`src/rtl/bcd_to_binary_if.sv`:
```
// Handshake and data bundle between a BCD source and the BCD-to-binary converter.
interface bcd_to_binary_if #(
    parameter int DECIMAL_DIGITS = 6,
    parameter int OUTPUT_WIDTH   = 20
);
    logic [4*DECIMAL_DIGITS-1:0] bcd_in;
    logic                        start;
    logic                        busy;
    logic [OUTPUT_WIDTH-1:0]     binary_out;
    logic                        done;
    logic                        error;
    logic                        overflow;

    // Requester side: drives operand and start, observes status and result.
    modport master (
        output bcd_in,
        output start,
        input  busy,
        input  binary_out,
        input  done,
        input  error,
        input  overflow
    );

    // Converter side.
    modport slave (
        input  bcd_in,
        input  start,
        output busy,
        output binary_out,
        output done,
        output error,
        output overflow
    );
endinterface

```
`src/rtl/bcd_to_binary.sv`:
```
// Sequential packed-BCD to binary converter: one decimal digit per clock,
// most significant digit first, acc = acc*10 + digit with saturation.
module bcd_to_binary #(
    parameter int DECIMAL_DIGITS = 6,
    parameter int OUTPUT_WIDTH   = 20
) (
    input  logic            clk,
    input  logic            reset_n,
    bcd_to_binary_if.slave  bus
);
    localparam int SW = 4 * DECIMAL_DIGITS;
    localparam int AW = OUTPUT_WIDTH + 4;
    // Counter must be at least one bit wide even for a single digit.
    localparam int CW = (DECIMAL_DIGITS > 1) ? $clog2(DECIMAL_DIGITS) : 1;
    localparam logic [CW-1:0] LAST_CNT = CW'(DECIMAL_DIGITS - 1);
    // Largest representable result, held in accumulator width.
    localparam logic [AW-1:0] ACC_MAX  = {{4{1'b0}}, {OUTPUT_WIDTH{1'b1}}};

    typedef enum logic [0:0] {IDLE, CONVERT} state_t;

    state_t                  state_reg, state_next;
    logic [SW-1:0]           shreg_reg, shreg_next;
    logic [AW-1:0]           acc_reg, acc_next;
    logic [CW-1:0]           cnt_reg, cnt_next;
    logic                    err_sticky_reg, err_sticky_next;
    logic                    ovf_sticky_reg, ovf_sticky_next;
    logic                    done_reg, done_next;
    logic [OUTPUT_WIDTH-1:0] out_reg, out_next;
    logic                    error_reg, error_next;
    logic                    overflow_reg, overflow_next;

    logic [3:0]              digit;
    logic [3:0]              digit_eff;
    logic                    digit_bad;
    logic [AW-1:0]           acc_step;
    logic                    step_ovf;
    logic                    last_digit;

    // Arithmetic for the digit at the top of the shift register; x10 as shift-and-add.
    always_comb begin
        digit      = shreg_reg[SW-1 -: 4];
        digit_bad  = (digit > 4'd9);
        digit_eff  = digit_bad ? 4'd9 : digit;
        acc_step   = (acc_reg << 3) + (acc_reg << 1) + {{(AW-4){1'b0}}, digit_eff};
        step_ovf   = (acc_step > ACC_MAX);
        last_digit = (cnt_reg == LAST_CNT);
    end

    // State register.
    always_ff @(posedge clk or negedge reset_n) begin
        if (!reset_n) begin
            state_reg <= IDLE;
        end else begin
            state_reg <= state_next;
        end
    end

    // Next-state logic: start only matters in IDLE, so requests while busy are dropped.
    always_comb begin
        state_next = state_reg;
        case (state_reg)
            IDLE:    if (bus.start) state_next = CONVERT;
            CONVERT: if (last_digit) state_next = IDLE;
            default: state_next = IDLE;
        endcase
    end

    // Datapath and output next-values for each state.
    always_comb begin
        shreg_next      = shreg_reg;
        acc_next        = acc_reg;
        cnt_next        = cnt_reg;
        err_sticky_next = err_sticky_reg;
        ovf_sticky_next = ovf_sticky_reg;
        done_next       = 1'b0;
        out_next        = out_reg;
        error_next      = error_reg;
        overflow_next   = overflow_reg;
        case (state_reg)
            IDLE: begin
                if (bus.start) begin
                    shreg_next      = bus.bcd_in;
                    acc_next        = '0;
                    cnt_next        = '0;
                    err_sticky_next = 1'b0;
                    ovf_sticky_next = 1'b0;
                end
            end
            CONVERT: begin
                shreg_next      = shreg_reg << 4;
                acc_next        = step_ovf ? ACC_MAX : acc_step;
                cnt_next        = last_digit ? '0 : cnt_reg + CW'(1);
                err_sticky_next = err_sticky_reg | digit_bad;
                ovf_sticky_next = ovf_sticky_reg | step_ovf;
                if (last_digit) begin
                    done_next     = 1'b1;
                    error_next    = err_sticky_next;
                    overflow_next = ovf_sticky_next;
                    // An invalid digit makes the value meaningless, so it wins over saturation.
                    if (err_sticky_next) begin
                        out_next = '0;
                    end else if (ovf_sticky_next) begin
                        out_next = '1;
                    end else begin
                        out_next = acc_next[OUTPUT_WIDTH-1:0];
                    end
                end
            end
            default: ;
        endcase
    end

    // Datapath and result registers; reset aborts any conversion in flight.
    always_ff @(posedge clk or negedge reset_n) begin
        if (!reset_n) begin
            shreg_reg      <= '0;
            acc_reg        <= '0;
            cnt_reg        <= '0;
            err_sticky_reg <= 1'b0;
            ovf_sticky_reg <= 1'b0;
            done_reg       <= 1'b0;
            out_reg        <= '0;
            error_reg      <= 1'b0;
            overflow_reg   <= 1'b0;
        end else begin
            shreg_reg      <= shreg_next;
            acc_reg        <= acc_next;
            cnt_reg        <= cnt_next;
            err_sticky_reg <= err_sticky_next;
            ovf_sticky_reg <= ovf_sticky_next;
            done_reg       <= done_next;
            out_reg        <= out_next;
            error_reg      <= error_next;
            overflow_reg   <= overflow_next;
        end
    end

    // busy follows the state directly, so it drops in the same cycle done rises.
    assign bus.busy       = (state_reg == CONVERT);
    assign bus.done       = done_reg;
    assign bus.binary_out = out_reg;
    assign bus.error      = error_reg;
    assign bus.overflow   = overflow_reg;
endmodule

```
`src/flat_wrapper.sv`:
```
// flat-port wrapper written by rule: the top's interface ports become plain ports
module bcd_to_binary_flat 
#(
    parameter int DECIMAL_DIGITS = 6,
    parameter int OUTPUT_WIDTH   = 20
)
  (clk, reset_n, bus_bcd_in, bus_start, bus_busy, bus_binary_out, bus_done, bus_error, bus_overflow);
  bcd_to_binary_if #(.DECIMAL_DIGITS(DECIMAL_DIGITS), .OUTPUT_WIDTH(OUTPUT_WIDTH)) bus_i ();
  input  logic clk;
  input  logic reset_n;
  input wire logic [$bits(bus_i.bcd_in)-1:0] bus_bcd_in;
  input wire logic [$bits(bus_i.start)-1:0] bus_start;
  output wire logic [$bits(bus_i.busy)-1:0] bus_busy;
  output wire logic [$bits(bus_i.binary_out)-1:0] bus_binary_out;
  output wire logic [$bits(bus_i.done)-1:0] bus_done;
  output wire logic [$bits(bus_i.error)-1:0] bus_error;
  output wire logic [$bits(bus_i.overflow)-1:0] bus_overflow;
  assign bus_i.bcd_in = bus_bcd_in;
  assign bus_i.start = bus_start;
  assign bus_busy = bus_i.busy;
  assign bus_binary_out = bus_i.binary_out;
  assign bus_done = bus_i.done;
  assign bus_error = bus_i.error;
  assign bus_overflow = bus_i.overflow;
  bcd_to_binary #(.DECIMAL_DIGITS(DECIMAL_DIGITS), .OUTPUT_WIDTH(OUTPUT_WIDTH)) u_core (.clk(clk), .reset_n(reset_n), .bus(bus_i));
endmodule
```
`config.mk`:
```
export PLATFORM = ihp-sg13g2
export DESIGN_NAME = bcd_to_binary_flat
export DESIGN_NICKNAME = d
export VERILOG_FILES = /design/src/rtl/bcd_to_binary_if.sv /design/src/rtl/bcd_to_binary.sv /design/src/flat_wrapper.sv
export SDC_FILE = /design/constraint.sdc
export NUM_CORES = 1
export LEC_CHECK = 0
export ABC_CLOCK_PERIOD_IN_PS = 1900
export BUFFER_PORTS_ARGS = -buffer_cell sg13g2_buf_4
export CAP_MARGIN = 20
export CORE_UTILIZATION = 25
export CTS_CLUSTER_DIAMETER = 60
export DETAILED_ROUTE_END_ITERATION = 8
export MAX_ROUTING_LAYER = Metal4
export PLACE_DENSITY = 0.38
export SLEW_MARGIN = 5
export SYNTH_ARGS = -nofsm -noshare
export SYNTH_HDL_FRONTEND = slang
export SYNTH_SLANG_ARGS = --single-unit
```
`constraint.sdc`:
```
create_clock -name clk -period 1.9 [get_ports clk]
set_input_delay 0.38 -clock clk [delete_from_list [all_inputs] [get_ports clk]]
set_output_delay 0.38 -clock clk [all_outputs]
set_load 0.02 [all_outputs]
```
---- Yosys cells after proc, flatten, opt, wreduce, memory -nomap -nowiden ----
Index checks and enable logic that the tools add are counted.
cells by class
  add/subtract/negate cells ............... 3
  divide/modulo/power cells ............... 0
  multiplexer cells ....................... 19
  $mul .................................... 0
  reduce and logical (&&, ||, !) cells .... 1
  equal/unequal tests ..................... 2
  shift operators ......................... 0
  bitwise logic cells ..................... 3
  magnitude comparators ................... 2
operators with widths
  operator                                              count
  one-hot mux 24 bit (2 select lines)                   1
  2-to-1 mux 23 bit                                     2
  one-hot mux 23 bit (2 select lines)                   1
  2-to-1 mux 20 bit                                     2
  adder 24 bit                                          1
  adder 24 x 4 -> 24 bit                                1
  > comparator 24 x 20 -> 1 bit, second input constant  1
  2-to-1 mux 24 bit                                     1
  2-to-1 mux 3 bit                                      2
  one-hot mux 1 bit (2 select lines)                    3
  one-hot mux 3 bit (2 select lines)                    1
  2-to-1 mux 1 bit                                      5
  > comparator 4 bit, second input constant             1
  2-to-1 mux 4 bit                                      1
  adder 3 x 1 -> 3 bit, second input constant           1
  == test 3 bit, second input constant                  1
  inequality test 2 bit, second input constant          1
  bitwise OR 1 bit                                      2
  AND reduction 2 bit                                   1
  inverter 1 bit                                        1
storage, ports and cells
  logic and storage cells ................. 40
  memories ................................ 0
  flip-flop bits (word level) ............. 76
  bits in read-only memories .............. 0
  bits in writable memories ............... 0
  latch bits .............................. 0

---- Depth between registers and ports, before layout ----
Gate-level depths: netlist of run 1.
  depth after elaboration ................. 7
  mapped depth ............................ 14

---- Worst setup path after synthesis of run 1 ----
No wires, ideal clock.
  kind .................................... reg-to-reg
  from .................................... reg u_core.shreg_reg[21]
  to ...................................... reg u_core.out_reg[17], in the netlist u_core.bus.binary_out[17]
  clock period less this slack ............ 1672 ps
  setup time .............................. 126 ps
  stages on the path, launching flop included .. 15
  path buffers ............................ 5
  required time ........................... 1774 ps
  path slack .............................. 228 ps
  data arrival time ....................... 1546 ps
  cells stage by stage .................... dfrbpq_1 > buf_8 > o21ai_1 > a21o_2 > a221oi_1 > or3_1 > buf_4 > a221oi_1 > buf_2 > a221oi_1 > buf_4 > or2_1 > buf_8 > a22oi_1 > nand3_1
on the way
  word-level cells in the longest chain between the ends .. 7
ends and longest elaborated chain
  item                                                   RTL line                                  source
  from (decl)                                            bcd_to_binary.sv:22                       logic [SW-1:0] shreg_reg, shreg_next;
  from (signal assigned)                                 bcd_to_binary.sv:126                      shreg_reg <= shreg_next;
  > comparator 4 bit                                     bcd_to_binary.sv:42                       digit_bad = (digit > 4'd9);
  2-to-1 mux 4 bit                                       bcd_to_binary.sv:43                       digit_eff = digit_bad ? 4'd9 : digit;
  adder 24 x 4 -> 24 bit                                 bcd_to_binary.sv:44                       acc_step = (acc_reg << 3) + (acc_reg << 1) + {{(AW-4){1'b0}}, digit_eff};
  > comparator 24 x 20 -> 1 bit                          bcd_to_binary.sv:45                       step_ovf = (acc_step > ACC_MAX);
  2-to-1 mux 23 bit or bitwise OR 1 bit (tied branches)  bcd_to_binary.sv:91, bcd_to_binary.sv:94
  2-to-1 mux 20 bit                                      bcd_to_binary.sv:102                      end else if (ovf_sticky_next) begin
  2-to-1 mux 20 bit *                                    bcd_to_binary.sv:100                      if (err_sticky_next) begin
  to (signal assigned)                                   bcd_to_binary.sv:132                      out_reg <= out_next;
  to (decl)                                              bcd_to_binary.sv:28                       logic [OUTPUT_WIDTH-1:0] out_reg, out_next;
Mark *: on every way between the ends. The rest lies on a longest branch, timed or not.
A chain may end at the register's enable or synchronous reset.

---- Worst setup path in the final report of run 1 ----
  from .................................... reg u_core.acc_reg[6]
  to ...................................... reg u_core.acc_reg[17]
on the way
  word-level cells in the longest chain between the ends .. 5
ends and longest elaborated chain
  item                                   RTL line              source
  from (decl)                            bcd_to_binary.sv:23   logic [AW-1:0] acc_reg, acc_next;
  from (signal assigned)                 bcd_to_binary.sv:127  acc_reg <= acc_next;
  adder 24 bit *                         bcd_to_binary.sv:44
  adder 24 x 4 -> 24 bit *               bcd_to_binary.sv:44
  > comparator 24 x 20 -> 1 bit          bcd_to_binary.sv:45
  2-to-1 mux 23 bit *                    bcd_to_binary.sv:91   acc_next = step_ovf ? ACC_MAX : acc_step;
  one-hot mux 23 bit (2 select lines) *  bcd_to_binary.sv:79   case (state_reg)
Marks and branches as above.

==> impl_results.html, run 1 <==
<table>
<tr><th>Metric</th><th>Value</th></tr>
<tr><th colspan="2">Worst setup path</th></tr>
<tr><td>Worst setup path startpoint</td><td>u_core.acc_reg[6]</td></tr>
<tr><td>Cell with the largest stage delay on the worst path</td><td>mux2_2</td></tr>
<tr><td>Startpoint Class</td><td>register</td></tr>
<tr><td>Delay contributed by the slowest stage of the critical path</td><td>between 200 and 250 ps</td></tr>
<tr><td>Chain of cells forming the critical path</td><td>buf_8 -&gt; inv_1 -&gt; buf_4 -&gt; nand4_1 -&gt; a21o_1 -&gt; nor3_1 -&gt; a221oi_1 -&gt; buf_2 -&gt; buf_2 -&gt; a21oi_2 -&gt; mux2_2 -&gt; and3_1 -&gt; or4_1</td></tr>
<tr><td>Critical path start-end classification</td><td>reg -&gt; reg</td></tr>
<tr><td>Critical path's most frequent cell</td><td>buf_2</td></tr>
<tr><td>Largest fanout of any net on the critical path</td><td>8</td></tr>
<tr><td>Critical Path AT</td><td>slightly below 2000 ps</td></tr>
<tr><td>Worst endpoint required time</td><td>between 2000 and 2500 ps</td></tr>
<tr><td>Kind of capture point of the worst setup path</td><td>register</td></tr>
<tr><td>Worst reg2reg path startpoint</td><td>u_core.acc_reg[6]</td></tr>
<tr><th colspan="2">Synthesis</th></tr>
<tr><td>Dominant cells by area after synthesis</td><td>dfrbpq_1, a21oi_1, o21ai_1</td></tr>
<tr><td>Cell type contributing the most total cell area after synthesis</td><td>dfrbpq_1</td></tr>
<tr><td>Combined area of all synthesized cells</td><td>9120 um2</td></tr>
<tr><td>Sequential share of the synthesized area</td><td>0.392</td></tr>
<tr><td>Synthesis Warnings</td><td>1</td></tr>
<tr><td>Cells after Synth</td><td>647</td></tr>
<tr><td>Average cell area after synthesis</td><td>approximately 14 um2</td></tr>
<tr><td>Predominant post-synthesis flop cell</td><td>dfrbpq_1</td></tr>
<tr><td>Area fraction of the dominant cell type after synthesis</td><td>0.392</td></tr>
<tr><td>Net count of the mapped netlist</td><td>about 670</td></tr>
<tr><td>Synthesis-stage register bit count</td><td>73</td></tr>
<tr><td>Synth cell types</td><td>33</td></tr>
<tr><th colspan="2">Die</th></tr>
<tr><td>Area inside the core boundary</td><td>36000 um2</td></tr>
<tr><td>Die extent in x</td><td>226 um</td></tr>
<tr><td>I/O pin count</td><td>just over 50</td></tr>
<tr><td>Die height</td><td>about 230 um</td></tr>
<tr><td>Initial Utilization</td><td>0.253</td></tr>
<tr><td>Number of core rows</td><td>50</td></tr>
<tr><td>Num tapcells</td><td>0</td></tr>
<tr><td>Die Footprint</td><td>a little over 50000 um2</td></tr>
<tr><th colspan="2">Layout</th></tr>
<tr><td>Flip-flop count of the largest register, all copies and words added</td><td>24</td></tr>
<tr><td>Share of final-layout standard cells stronger than drive strength 1</td><td>0.150</td></tr>
<tr><td>Number of inserted diodes</td><td>0</td></tr>
<tr><td>NumNets Final</td><td>about 820</td></tr>
<tr><td>Area delta synth-&gt;final</td><td>23.1%</td></tr>
<tr><td>Fin cells</td><td>~800</td></tr>
<tr><td>Final standard cell utilization of the core</td><td>0.312</td></tr>
<tr><td>Design area</td><td>11200 um2</td></tr>
<tr><th colspan="2">Placement</th></tr>
<tr><td>Detailed Place HPWL</td><td>roughly 17000 um</td></tr>
<tr><td>Post-placement worst setup slack</td><td>2.36 ps</td></tr>
<tr><td>Dpl cell area</td><td>between 10000 and 15000 um2</td></tr>
<tr><td>Placer Congestion</td><td>0.613</td></tr>
<tr><td>Placed cell count</td><td>between 700 and 800</td></tr>
<tr><td>Number of buffer cells added on primary ports</td><td>50</td></tr>
<tr><th colspan="2">Pwr</th></tr>
<tr><td>Pleak</td><td>around 1600 nW</td></tr>
<tr><td>Overall Power</td><td>a little over 8 mW</td></tr>
<tr><td>Max IR drop VDD</td><td>around 5000 uV</td></tr>
<tr><td>Power per unit of standard cell area</td><td>roughly 740 nW/um2</td></tr>
<tr><th colspan="2">Timing</th></tr>
<tr><td>Maximum clock rate</td><td>roughly 560 MHz</td></tr>
<tr><td>Number of max-fanout violations in the final report</td><td>1</td></tr>
<tr><td>Final critical-path required period</td><td>~1800 ps</td></tr>
<tr><td>Final max-slew violation count</td><td>0</td></tr>
<tr><td>Setup TNS Final</td><td>0 ps</td></tr>
<tr><td>Count of endpoints failing setup in the final report</td><td>0</td></tr>
<tr><td>Number of hold violations in the final report</td><td>0</td></tr>
<tr><td>Transition time at the pin with the least slew margin</td><td>322 ps</td></tr>
<tr><td>Rel. slew slack</td><td>0.872</td></tr>
<tr><td>Unrepaired setup endpoints after global routing</td><td>false</td></tr>
<tr><td>Worst Slack Setup Final</td><td>around 100 ps</td></tr>
<tr><td>Worst Hold Slack</td><td>260 ps</td></tr>
<tr><td>Worst-case clock skew</td><td>5.27 ps</td></tr>
<tr><td>Final cycle utilization of the critical path</td><td>0.948</td></tr>
<tr><th colspan="2">Global routing</th></tr>
<tr><td>Maximum number of pins on one net before global-route repair</td><td>17</td></tr>
<tr><td>Global route total overflow</td><td>0</td></tr>
<tr><td>Aggregate global-route resource usage</td><td>0.0761</td></tr>
<tr><td>First-pass GRT wire length</td><td>32800 um</td></tr>
<tr><td>Number of global-route vias before repair</td><td>5154</td></tr>
<tr><td>Antenna violations before repair</td><td>0</td></tr>
<tr><th colspan="2">Clocking</th></tr>
<tr><td>Clock latency on the worst-skew pair</td><td>between 200 and 300 ps</td></tr>
<tr><td>CTS tree</td><td>built</td></tr>
<tr><td>Clk sinks</td><td>between 70 and 80</td></tr>
<tr><td>Number of buffers created by CTS</td><td>17</td></tr>
<tr><td>Clock Path Buffers</td><td>2</td></tr>
<tr><td>Deepest level of the CTS H-tree</td><td>4</td></tr>
<tr><td>Hold bufs inserted after CTS</td><td>0</td></tr>
<tr><td>Reg clk slew, reported paths</td><td>~30 ps</td></tr>
<tr><td>Buffer type at the clock tree root</td><td>buf_8</td></tr>
<tr><th colspan="2">Min path</th></tr>
<tr><td>Path class of the lowest-slack min-delay path</td><td>in -&gt; reg</td></tr>
<tr><td>Startpoint of the lowest-slack hold path</td><td>bus_bcd_in[2]</td></tr>
<tr><th colspan="2">Detailed routing</th></tr>
<tr><td>Via density per instance</td><td>between 6 and 7</td></tr>
<tr><td>Router iterations before antenna repair</td><td>4</td></tr>
<tr><td>Vias after detailed routing</td><td>a little under 5000</td></tr>
<tr><td>Antenna violation net count after detailed routing</td><td>0</td></tr>
<tr><td>WL final</td><td>20900 um</td></tr>
<tr><td>Number of remaining DRC errors</td><td>0</td></tr>
<tr><td>Violation count after the first detailed-route iteration</td><td>roughly 160</td></tr>
<tr><td>Wirelength per Cell</td><td>roughly 26 um</td></tr>
<tr><th colspan="2">Run status</th></tr>
<tr><td>Outcome</td><td>complete, but fails checks</td></tr>
<tr><td>Failing checks</td><td>max-fanout violations</td></tr>
<tr><th colspan="2">Job</th></tr>
<tr><td>Max-Cap Viols</td><td>0</td></tr>
</table>
-- what timing repair did --
action                                  CTS  global route
endpoints found under the hold margin     0             0
endpoints found under the setup margin    2            32
pin swaps                                 0            15
setup buffers                             0            17
resized for setup                         3            22
-- cell type report --
cell class              count  area [um2]
clock buffers              17         749
clock inverters             7        38.1
fillers                  2475       24800
inverters                  29         158
multi-input cells         484        4790
flip-flops and latches     73        3600
repair buffers            189        1900
-- cells in the mapped netlist, drive strengths merged, types with 11 or more instances --
library cell / number
nor3: 24
nand2b: 21
a22oi: 12
a221oi: 12
a21o: 28
xnor2: 27
buf: 61
o21ai: 67
nand3: 18
dfrbpq: 73
nor2b: 18
a21oi: 87
and2: 29
xor2: 11
nand2: 63
nor2: 27
inv: 29
-- cells in the final DEF (no fill, tap or decap), drive strengths merged --
master and instances:
a21oi 87, mux2 2, nand3 18, nor4 1
nor3 24, a21o 28, o21ai 67, inv 36
xor2 11, or2 8, or4 2, dfrbpq 73
a22oi 12, a221oi 12, nor2b 18, nor2 27
nand3b 4, and3 7, and2 29, nand2 63
or3 8, xnor2 27, nand4 7, buf 206
nand2b 21, and4 1
-- final timing paths --
path	to	slack, ps	cells after the start
worst max-delay path	u_core.acc_reg[17]	100	13
worst min-delay path	u_core.shreg_reg[2]	260	3
worst max register to register	u_core.acc_reg[17]	100	13
worst min register to register	u_core.shreg_reg[23]	280	2
max in group asynchronous	u_core.bus.binary_out[2]	1050	3
min in group asynchronous	u_core.bus.binary_out[13]	300	1
-- power by group --
| group | internal [mW] | total, mW | switching (mW) |
|---|---|---|---|
| combinational | 1.52 | 3.41 | 1.90 |
| clock | 1.27 | 1.80 | 0.531 |
| sequential | 2.82 | 3.10 | 0.276 |
-- critical path: cells and delay by family, from the launching register on --
family	cells	cell delay, ps
multiplexers	1	220
AND/OR/NAND/NOR	4	480
flip-flops	1	210
buffers and inverters	5	460
AO/OA/AOI/OAI	3	310
-- metal layers --
| layer | wire [um] | GRT usage | vias up | share of wire |
|---|---|---|---|---|
| Metal4 | 124 | 0 | 0 | 0.0059 |
| Metal1 | - | - | 2587 | - |
| Metal2 | 11500 | 0.135 | 2221 | 0.55 |
| Metal3 | 9240 | 0.0898 | 34 | 0.44 |
| Metal5 | 0 | - | - | 0 |
-- logic make-up after synthesis --
| logic type | count (synthesis) | synth area share |
|---|---|---|
| flip-flops | 73 | 0.392 |
| AND/OR/NAND/NOR | 238 | 0.231 |
| XOR/XNOR | 38 | 0.0605 |
| AO/OA/AOI/OAI | 206 | 0.226 |
| multiplexers | 2 | 0.00398 |
| buffers and inverters | 90 | 0.0856 |
(Power assumes the default switching activity.)
==> run 2, diff against run 1 <==
CELL_PAD_IN_SITES_DETAIL_PLACEMENT = 1   (was not set)
CELL_PAD_IN_SITES_GLOBAL_PLACEMENT = 1   (was not set)
PLACE_DENSITY = 0.46   (was 0.38)
==> run 2 against run 1 <==
Against the previous run:
- the flow still finishes with violations (max-fanout violations)
- utilization grew 0.15 points
- final area grew 0.47%
- critical path depth shrank 1
- flip-flop and latch count is the same
- largest cell class unchanged
==> impl_results.html, run 2 (same netlist as run 1, synthesis figures left out) <==
<table>
<tr><th>Metric</th><th>Value</th></tr>
<tr><th colspan="2">Run status</th></tr>
<tr><td>Outcome</td><td>complete, but fails checks</td></tr>
<tr><td>Failing checks</td><td>max-fanout violations</td></tr>
<tr><th colspan="2">Clocking</th></tr>
<tr><td>Clock Path Buffers</td><td>2 (unchanged)</td></tr>
<tr><td>Buffer type at the clock tree root</td><td>buf_8</td></tr>
<tr><td>Deepest level of the CTS H-tree</td><td>4 (unchanged)</td></tr>
<tr><td>Reg clk slew, reported paths</td><td>30 ps (about the same)</td></tr>
<tr><td>CTS tree</td><td>built</td></tr>
<tr><td>Number of buffers created by CTS</td><td>17 (unchanged)</td></tr>
<tr><td>Clk sinks</td><td>73 (unchanged)</td></tr>
<tr><td>Clock latency on the worst-skew pair</td><td>290 ps (about the same)</td></tr>
<tr><th colspan="2">Detailed routing</th></tr>
<tr><td>Number of remaining DRC errors</td><td>0 (unchanged)</td></tr>
<tr><td>Vias after detailed routing</td><td>4927 (+1.8%)</td></tr>
<tr><td>Violation count after the first detailed-route iteration</td><td>154 (-5.5%)</td></tr>
<tr><td>Wirelength per Cell</td><td>28.2 um (+7.9%)</td></tr>
<tr><td>Antenna violation net count after detailed routing</td><td>0 (unchanged)</td></tr>
<tr><td>Via density per instance</td><td>6.12 (+1.0%)</td></tr>
<tr><td>WL final</td><td>22700 um (+8.7%)</td></tr>
<tr><td>Router iterations before antenna repair</td><td>4 (unchanged)</td></tr>
<tr><th colspan="2">Timing</th></tr>
<tr><td>Number of max-fanout violations in the final report</td><td>1 (unchanged)</td></tr>
<tr><td>Final max-slew violation count</td><td>0 (unchanged)</td></tr>
<tr><td>Worst-case clock skew</td><td>4.26 ps (-1.01 ps)</td></tr>
<tr><td>Final critical-path required period</td><td>1830 ps (+30.2 ps)</td></tr>
<tr><td>Maximum clock rate</td><td>546 MHz (-1.6%)</td></tr>
<tr><td>Number of hold violations in the final report</td><td>0 (unchanged)</td></tr>
<tr><td>Final cycle utilization of the critical path</td><td>0.963 (+0.0159)</td></tr>
<tr><td>Worst Hold Slack</td><td>260 ps (-0.174 ps)</td></tr>
<tr><td>Rel. slew slack</td><td>0.893 (+0.0212)</td></tr>
<tr><td>Transition time at the pin with the least slew margin</td><td>269 ps (-53.2 ps)</td></tr>
<tr><td>Unrepaired setup endpoints after global routing</td><td>true</td></tr>
<tr><td>Count of endpoints failing setup in the final report</td><td>0 (unchanged)</td></tr>
<tr><th colspan="2">Placement</th></tr>
<tr><td>Placer Congestion</td><td>0.598 (-2.5%)</td></tr>
<tr><td>Detailed Place HPWL</td><td>18200 um (+8.9%)</td></tr>
<tr><td>Number of buffer cells added on primary ports</td><td>50 (unchanged)</td></tr>
<tr><th colspan="2">Global routing</th></tr>
<tr><td>Aggregate global-route resource usage</td><td>0.0817 (+0.00559)</td></tr>
<tr><td>First-pass GRT wire length</td><td>35200 um (+7.1%)</td></tr>
<tr><td>Number of global-route vias before repair</td><td>5393 (+4.6%)</td></tr>
<tr><td>Global route total overflow</td><td>0 (unchanged)</td></tr>
<tr><td>Antenna violations before repair</td><td>0 (unchanged)</td></tr>
<tr><td>Maximum number of pins on one net before global-route repair</td><td>17 (unchanged)</td></tr>
<tr><th colspan="2">Worst setup path</th></tr>
<tr><td>Kind of capture point of the worst setup path</td><td>register</td></tr>
<tr><td>Critical Path AT</td><td>1990 ps (about the same)</td></tr>
<tr><td>Critical path's top delay family</td><td>compound AO/OA/AOI/OAI gates</td></tr>
<tr><td>Delay contributed by the slowest stage of the critical path</td><td>240 ps (+20 ps)</td></tr>
<tr><td>Startpoint Class</td><td>register</td></tr>
<tr><td>Count of buffering cells on the critical path with inverters included</td><td>4 (-1)</td></tr>
<tr><td>Cell with the largest stage delay on the worst path</td><td>a221oi_1</td></tr>
<tr><td>Worst endpoint required time</td><td>2060 ps (-20 ps)</td></tr>
<tr><td>Chain of cells forming the critical path</td><td>buf_2 -&gt; inv_2 -&gt; nand4_1 -&gt; a221oi_1 -&gt; or3_1 -&gt; a221oi_1 -&gt; buf_2 -&gt; buf_8 -&gt; a21o_1 -&gt; a22oi_1 -&gt; or3_1 -&gt; nand3_1</td></tr>
<tr><td>Largest fanout of any net on the critical path</td><td>8 (unchanged)</td></tr>
<tr><td>Critical path start-end classification</td><td>reg -&gt; reg</td></tr>
<tr><th colspan="2">Die</th></tr>
<tr><td>Initial Utilization</td><td>0.253 (unchanged)</td></tr>
<tr><td>Die Footprint</td><td>51100 um2 (unchanged)</td></tr>
<tr><td>Number of core rows</td><td>50 (unchanged)</td></tr>
<tr><td>Num tapcells</td><td>0 (unchanged)</td></tr>
<tr><td>Die extent in x</td><td>226 um (unchanged)</td></tr>
<tr><td>Die height</td><td>226 um (unchanged)</td></tr>
<tr><td>I/O pin count</td><td>51 (unchanged)</td></tr>
<tr><td>Area inside the core boundary</td><td>36000 um2 (unchanged)</td></tr>
<tr><th colspan="2">Layout</th></tr>
<tr><td>Flip-flop count of the largest register, all copies and words added</td><td>24 (unchanged)</td></tr>
<tr><td>Area delta synth-&gt;final</td><td>23.7%</td></tr>
<tr><td>Most common library cell in the layout ignoring fill and taps</td><td>buf_1</td></tr>
<tr><td>Commonest cells after routing, fill and taps aside</td><td>buf_1, a21oi_1, o21ai_1</td></tr>
<tr><td>Number of inserted diodes</td><td>0 (unchanged)</td></tr>
<tr><td>NumNets Final</td><td>827 (+0.73%)</td></tr>
<tr><td>Share of final-layout standard cells stronger than drive strength 1</td><td>0.154 (+0.00385)</td></tr>
<tr><th colspan="2">Pwr</th></tr>
<tr><td>Power per unit of standard cell area</td><td>749 nW/um2 (+1.1%)</td></tr>
<tr><td>Sequential power share</td><td>0.367 (-0.006)</td></tr>
<tr><td>Fraction of power consumed by the clock network</td><td>0.216 (about the same)</td></tr>
<tr><td>Pint</td><td>5.65 mW (+0.67%)</td></tr>
<tr><td>Overall Power</td><td>8.45 mW (+1.6%)</td></tr>
<tr><td>Max IR drop VDD</td><td>8690 uV (+72%)</td></tr>
<tr><td>Sw Share</td><td>0.331 (+0.00617)</td></tr>
<tr><td>Combinational group share of total power</td><td>0.417 (+0.006)</td></tr>
<tr><td>Psw</td><td>2.80 mW (+3.5%)</td></tr>
<tr><td>Pleak</td><td>1540 nW (-3.9%)</td></tr>
<tr><th colspan="2">Min path</th></tr>
<tr><td>Path class of the lowest-slack min-delay path</td><td>in -&gt; reg</td></tr>
<tr><th colspan="2">Job</th></tr>
<tr><td>Max-Cap Viols</td><td>0 (unchanged)</td></tr>
</table>
run 2: worst paths after layout:
check | end | depth (start not counted) | slack (ps) | from
max in group asynchronous | u_core.acc_reg[14] | 3 | 1090 | reset_n
setup reg to reg | u_core.bus.binary_out[19] | 12 | 70 | u_core.acc_reg[0]
hold reg to reg | u_core.shreg_reg[17] | 2 | 280 | u_core.shreg_reg[13]
setup / recovery | u_core.bus.binary_out[19] | 12 | 70 | u_core.acc_reg[0]
min in group asynchronous | u_core.acc_reg[17] | 1 | 290 | reset_n
hold / removal | u_core.shreg_reg[1] | 3 | 260 | bus_bcd_in[1]
run 2: worst register-to-register path, stage delays in order (launching register included):
cell	delay [ps]
dfrbpq_2	220
buf_2	100
inv_2	30
nand4_1	110
a221oi_1	240
or3_1	190
a221oi_1	90
buf_2	110
buf_8	80
a21o_1	140
a22oi_1	170
or3_1	140
nand3_1	100
run 2: layer usage:
layer	up-vias	track usage	wire, um
Metal1	2588	-	-
Metal2	2306	0.147	12600
Metal3	33	0.0945	10000
Metal4	0	0	65
Metal5	-	-	0
run 2: through the flow:
| stage | TNS (ps) | worst slack [ps] | cells | area (um2) | utilization |
|---|---|---|---|---|---|
| 2_1_floorplan | 0 | 228 | 647 | 9120 | - |
| 3_3_place_gp | 0 | 34.0 | 762 | 10200 | 0.284 |
| 3_5_place_dp | -70.3 | -22.1 | 762 | 10200 | 0.284 |
| 4_1_cts | 0 | 3.85 | 789 | 11000 | 0.306 |
| 5_1_grt | -574 | -58.1 | 805 | 11300 | 0.313 |
| 6_report | 0 | 69.5 | 805 | 11300 | 0.313 |
run 2: layout make-up:
cell class                      instances  area [um2]
Sequential cell                        73        3600
Clock inverter                          7        38.1
Fill cell                            2676       24700
Inverter                               29         160
Timing Repair Buffer                  195        1930
Multi-Input combinational cell        484        4800
Clock buffer                           17         749
run 2: repair_timing:
action	in CTS	in global routing
hold buffers	0	0
pin swaps	2	22
resized for setup	1	34
setup buffers	3	16
endpoints found under the hold margin	0	0
endpoints found under the setup margin	12	34
run 2: power by group through the flow:
stage,combinational (mW),clock (mW),sequential (mW)
final,3.53,1.82,3.10
after CTS,3.47,1.85,3.10
after global placement,3.40,0,3.10
after global routing,3.94,1.92,3.16
after detailed placement,3.42,0,3.11
after floorplan,2.15,0,3.10
==> run 3, diff against run 2 <==
CORE_UTILIZATION = 40   (was 25)
PLACE_DENSITY = 0.69   (was 0.46)
==> run 3 against run 2 <==
Against the previous run:
- the run ends with max-fanout violations, negative setup slack unresolved
- final cell count decreased by 2.4%
- combinational power about the same
- first-iteration DRC count increased by 86%
- sequential power about the same
- utilization is 19 points higher
- clock skew is 0.52 ps higher
- routed wire length decreased by 3.1%
- sequential share of layout area rose by 0.30 points
- critical endpoint is now u_core.acc_reg[17]
==> impl_results.html, run 3 (same netlist as run 1, synthesis figures left out) <==
<table>
<tr><th>Metric</th><th>Value</th></tr>
<tr><th colspan="2">Clocking</th></tr>
<tr><td>Clock latency on the worst-skew pair</td><td>300 ps (about the same)</td></tr>
<tr><td>Reg clk slew, reported paths</td><td>30 ps (about the same)</td></tr>
<tr><td>Buffer type at the clock tree root</td><td>buf_8</td></tr>
<tr><td>CTS tree</td><td>built</td></tr>
<tr><td>Clock Path Buffers</td><td>2 (unchanged)</td></tr>
<tr><td>Number of buffers created by CTS</td><td>17 (unchanged)</td></tr>
<tr><td>Deepest level of the CTS H-tree</td><td>4 (unchanged)</td></tr>
<tr><td>Clk sinks</td><td>73 (unchanged)</td></tr>
<tr><th colspan="2">Detailed routing</th></tr>
<tr><td>Wirelength per Cell</td><td>28.0 um (-0.74%)</td></tr>
<tr><td>Router iterations before antenna repair</td><td>4 (unchanged)</td></tr>
<tr><td>WL final</td><td>22000 um (-3.1%)</td></tr>
<tr><td>Vias after detailed routing</td><td>4984 (+1.2%)</td></tr>
<tr><td>Antenna violation net count after detailed routing</td><td>0 (unchanged)</td></tr>
<tr><td>Via density per instance</td><td>6.34 (+3.6%)</td></tr>
<tr><td>Number of remaining DRC errors</td><td>0 (unchanged)</td></tr>
<tr><td>Violation count after the first detailed-route iteration</td><td>286 (+86%)</td></tr>
<tr><th colspan="2">Min path</th></tr>
<tr><td>Startpoint of the lowest-slack hold path</td><td>bus_bcd_in[0]</td></tr>
<tr><td>Path class of the lowest-slack min-delay path</td><td>in -&gt; reg</td></tr>
<tr><td>Endpoint with the worst hold slack</td><td>u_core.shreg_reg[0]</td></tr>
<tr><td>Min-Delay Path Depth</td><td>3 (unchanged)</td></tr>
<tr><th colspan="2">Worst setup path</th></tr>
<tr><td>Critical path's top delay family</td><td>simple AND/OR/NAND/NOR gates</td></tr>
<tr><td>Cell with the largest stage delay on the worst path</td><td>dfrbpq_2</td></tr>
<tr><td>Delay contributed by the slowest stage of the critical path</td><td>220 ps (-20 ps)</td></tr>
<tr><td>Critical path start-end classification</td><td>reg -&gt; reg</td></tr>
<tr><td>Capture instance of the worst register-to-register path</td><td>u_core.acc_reg[17]</td></tr>
<tr><td>Startpoint Class</td><td>register</td></tr>
<tr><td>Internal reg-to-reg setup slack</td><td>-10 ps (-80 ps)</td></tr>
<tr><td>Worst reg2reg path startpoint</td><td>u_core.acc_reg[0]</td></tr>
<tr><td>Kind of capture point of the worst setup path</td><td>register</td></tr>
<tr><td>R2R depth</td><td>12 (unchanged)</td></tr>
<tr><td>Critical Path AT</td><td>2090 ps (+100 ps)</td></tr>
<tr><td>Chain of cells forming the critical path</td><td>buf_1 -&gt; nand2b_1 -&gt; a21o_2 -&gt; a221oi_1 -&gt; or3_1 -&gt; a221oi_1 -&gt; buf_1 -&gt; buf_2 -&gt; a21oi_2 -&gt; mux2_2 -&gt; and3_1 -&gt; or4_1</td></tr>
<tr><td>Worst setup path startpoint</td><td>u_core.acc_reg[0]</td></tr>
<tr><td>Count of buffering cells on the critical path with inverters included</td><td>3 (-1)</td></tr>
<tr><td>Worst endpoint required time</td><td>2070 ps (about the same)</td></tr>
<tr><td>Largest fanout of any net on the critical path</td><td>6 (-2)</td></tr>
<tr><th colspan="2">Timing</th></tr>
<tr><td>Final cycle utilization of the critical path</td><td>1.01 (+0.0443)</td></tr>
<tr><td>Setup TNS Final</td><td>-14.6 ps (-14.6 ps)</td></tr>
<tr><td>Final critical-path required period</td><td>1910 ps (+84.1 ps)</td></tr>
<tr><td>Unrepaired setup endpoints after global routing</td><td>true</td></tr>
<tr><td>Final max-slew violation count</td><td>0 (unchanged)</td></tr>
<tr><td>Worst-case clock skew</td><td>4.78 ps (+0.521 ps)</td></tr>
<tr><td>Worst Slack Setup Final</td><td>-14.6 ps (-84.1 ps)</td></tr>
<tr><td>Rel. slew slack</td><td>0.879 (-0.0139)</td></tr>
<tr><td>Transition time at the pin with the least slew margin</td><td>304 ps (+34.9 ps)</td></tr>
<tr><td>Maximum clock rate</td><td>522 MHz (-4.4%)</td></tr>
<tr><td>Count of endpoints failing setup in the final report</td><td>1 (+1)</td></tr>
<tr><td>Number of hold violations in the final report</td><td>0 (unchanged)</td></tr>
<tr><td>Number of max-fanout violations in the final report</td><td>1 (unchanged)</td></tr>
<tr><th colspan="2">Die</th></tr>
<tr><td>Die extent in x</td><td>186 um (-18%)</td></tr>
<tr><td>Initial Utilization</td><td>0.410 (+0.157)</td></tr>
<tr><td>Num tapcells</td><td>0 (unchanged)</td></tr>
<tr><td>Die Footprint</td><td>34600 um2 (-32%)</td></tr>
<tr><td>I/O pin count</td><td>51 (unchanged)</td></tr>
<tr><td>Die height</td><td>186 um (-18%)</td></tr>
<tr><td>Area inside the core boundary</td><td>22200 um2 (-38%)</td></tr>
<tr><td>Number of core rows</td><td>39 (-22%)</td></tr>
<tr><th colspan="2">Layout</th></tr>
<tr><td>NumNets Final</td><td>808 (-2.3%)</td></tr>
<tr><td>Number of inserted diodes</td><td>0 (unchanged)</td></tr>
<tr><td>Share of final-layout standard cells stronger than drive strength 1</td><td>0.158 (+0.00372)</td></tr>
<tr><td>Commonest cells after routing, fill and taps aside</td><td>buf_1, a21oi_1, o21ai_1</td></tr>
<tr><td>Flip-flop count of the largest register, all copies and words added</td><td>24 (unchanged)</td></tr>
<tr><td>Fin cells</td><td>786 (-2.4%)</td></tr>
<tr><td>Most common library cell in the layout ignoring fill and taps</td><td>buf_1</td></tr>
<tr><td>Area delta synth-&gt;final</td><td>22.6%</td></tr>
<tr><th colspan="2">Pwr</th></tr>
<tr><td>Combinational group share of total power</td><td>0.416 (about the same)</td></tr>
<tr><td>Sw Share</td><td>0.335 (+0.00372)</td></tr>
<tr><td>Pleak</td><td>682 nW (-56%)</td></tr>
<tr><td>Psw</td><td>2.82 mW (+0.93%)</td></tr>
<tr><td>Sequential power share</td><td>0.371 (+0.004)</td></tr>
<tr><td>Pint</td><td>5.61 mW (-0.73%)</td></tr>
<tr><td>Fraction of power consumed by the clock network</td><td>0.214 (-0.002)</td></tr>
<tr><td>Power per unit of standard cell area</td><td>754 nW/um2 (+0.68%)</td></tr>
<tr><td>Overall Power</td><td>8.43 mW (-0.19%)</td></tr>
<tr><td>Max IR drop VDD</td><td>7830 uV (-9.9%)</td></tr>
<tr><th colspan="2">Global routing</th></tr>
<tr><td>First-pass GRT wire length</td><td>34300 um (-2.6%)</td></tr>
<tr><td>Maximum number of pins on one net before global-route repair</td><td>17 (unchanged)</td></tr>
<tr><td>Global route total overflow</td><td>0 (unchanged)</td></tr>
<tr><td>Antenna violations before repair</td><td>0 (unchanged)</td></tr>
<tr><td>Number of global-route vias before repair</td><td>5236 (-2.9%)</td></tr>
<tr><td>Aggregate global-route resource usage</td><td>0.118 (+0.0366)</td></tr>
<tr><th colspan="2">Placement</th></tr>
<tr><td>Placed cell count</td><td>741 (-2.8%)</td></tr>
<tr><td>Placer Congestion</td><td>0.607 (+1.5%)</td></tr>
<tr><td>Number of buffer cells added on primary ports</td><td>50 (unchanged)</td></tr>
<tr><td>Detailed Place HPWL</td><td>16700 um (-8.2%)</td></tr>
<tr><th colspan="2">Run status</th></tr>
<tr><td>Failing checks</td><td>max-fanout violations, negative setup slack</td></tr>
<tr><td>Outcome</td><td>complete, but fails checks</td></tr>
<tr><th colspan="2">Job</th></tr>
<tr><td>Max-Cap Viols</td><td>0 (unchanged)</td></tr>
</table>
==> run 3: what timing repair did <==
action,in CTS,in global routing
setup buffers,0,21
hold buffers,0,0
gates resized for setup,3,34
endpoints found under the setup margin,5,35
cloned,0,0
pin swaps,0,14
==> run 3: how the worst max path moves through the flow <==
stage	end	slack, ps	cells after the start
floorplan	u_core.bus.binary_out[17]	230	14
global placement	u_core.bus.binary_out[13]	-6	10
global route	u_core.acc_reg[17]	-140	11
CTS	u_core.bus.binary_out[13]	8	10
detailed placement	u_core.bus.binary_out[13]	-130	10
finish	u_core.acc_reg[17]	-10	12
==> run 3: metrics by stage <==
step | setup WS [ps] | cell area (um2) | hold WS [ps] | util
6_report | -14.6 | 11200 | 251 | 0.503
5_1_grt | -145 | 11200 | 237 | 0.503
4_1_cts | 8.22 | 10900 | 235 | 0.491
3_5_place_dp | -129 | 10100 | 278 | 0.455
3_3_place_gp | -5.71 | 10100 | 272 | 0.455
2_1_floorplan | 228 | 9120 | 268 | -
==> run 3: layer usage <==
metal | share of wire | track usage | wire length, um
Metal5 | 0 | - | 0
Metal4 | 0.017 | 0.00452 | 366
Metal3 | 0.43 | 0.134 | 9480
Metal2 | 0.55 | 0.212 | 12100
==> run 3: layout make-up <==
class / instances / area, um2
sequential: 73 / 3600
clock buffer: 17 / 749
timing repair buffer: 176 / 1820
multi-input combinational: 484 / 4820
clock inverter: 7 / 38.1
inverter: 29 / 160
fill: 1579 / 11000
==> run 3: power groups by stage <==
stage	logic, mW	clock network, mW	registers (mW)
finish	3.50	1.80	3.13
detailed placement	3.34	0	3.12
CTS	3.39	1.82	3.11
global route	3.88	1.88	3.18
global placement	3.24	0	3.11
floorplan	2.15	0	3.10
==> run 3: tightest hold or removal path, cell delays in order <==
cell and delay, ps:
buf_4 60, nand2_1 30, a21oi_1 50
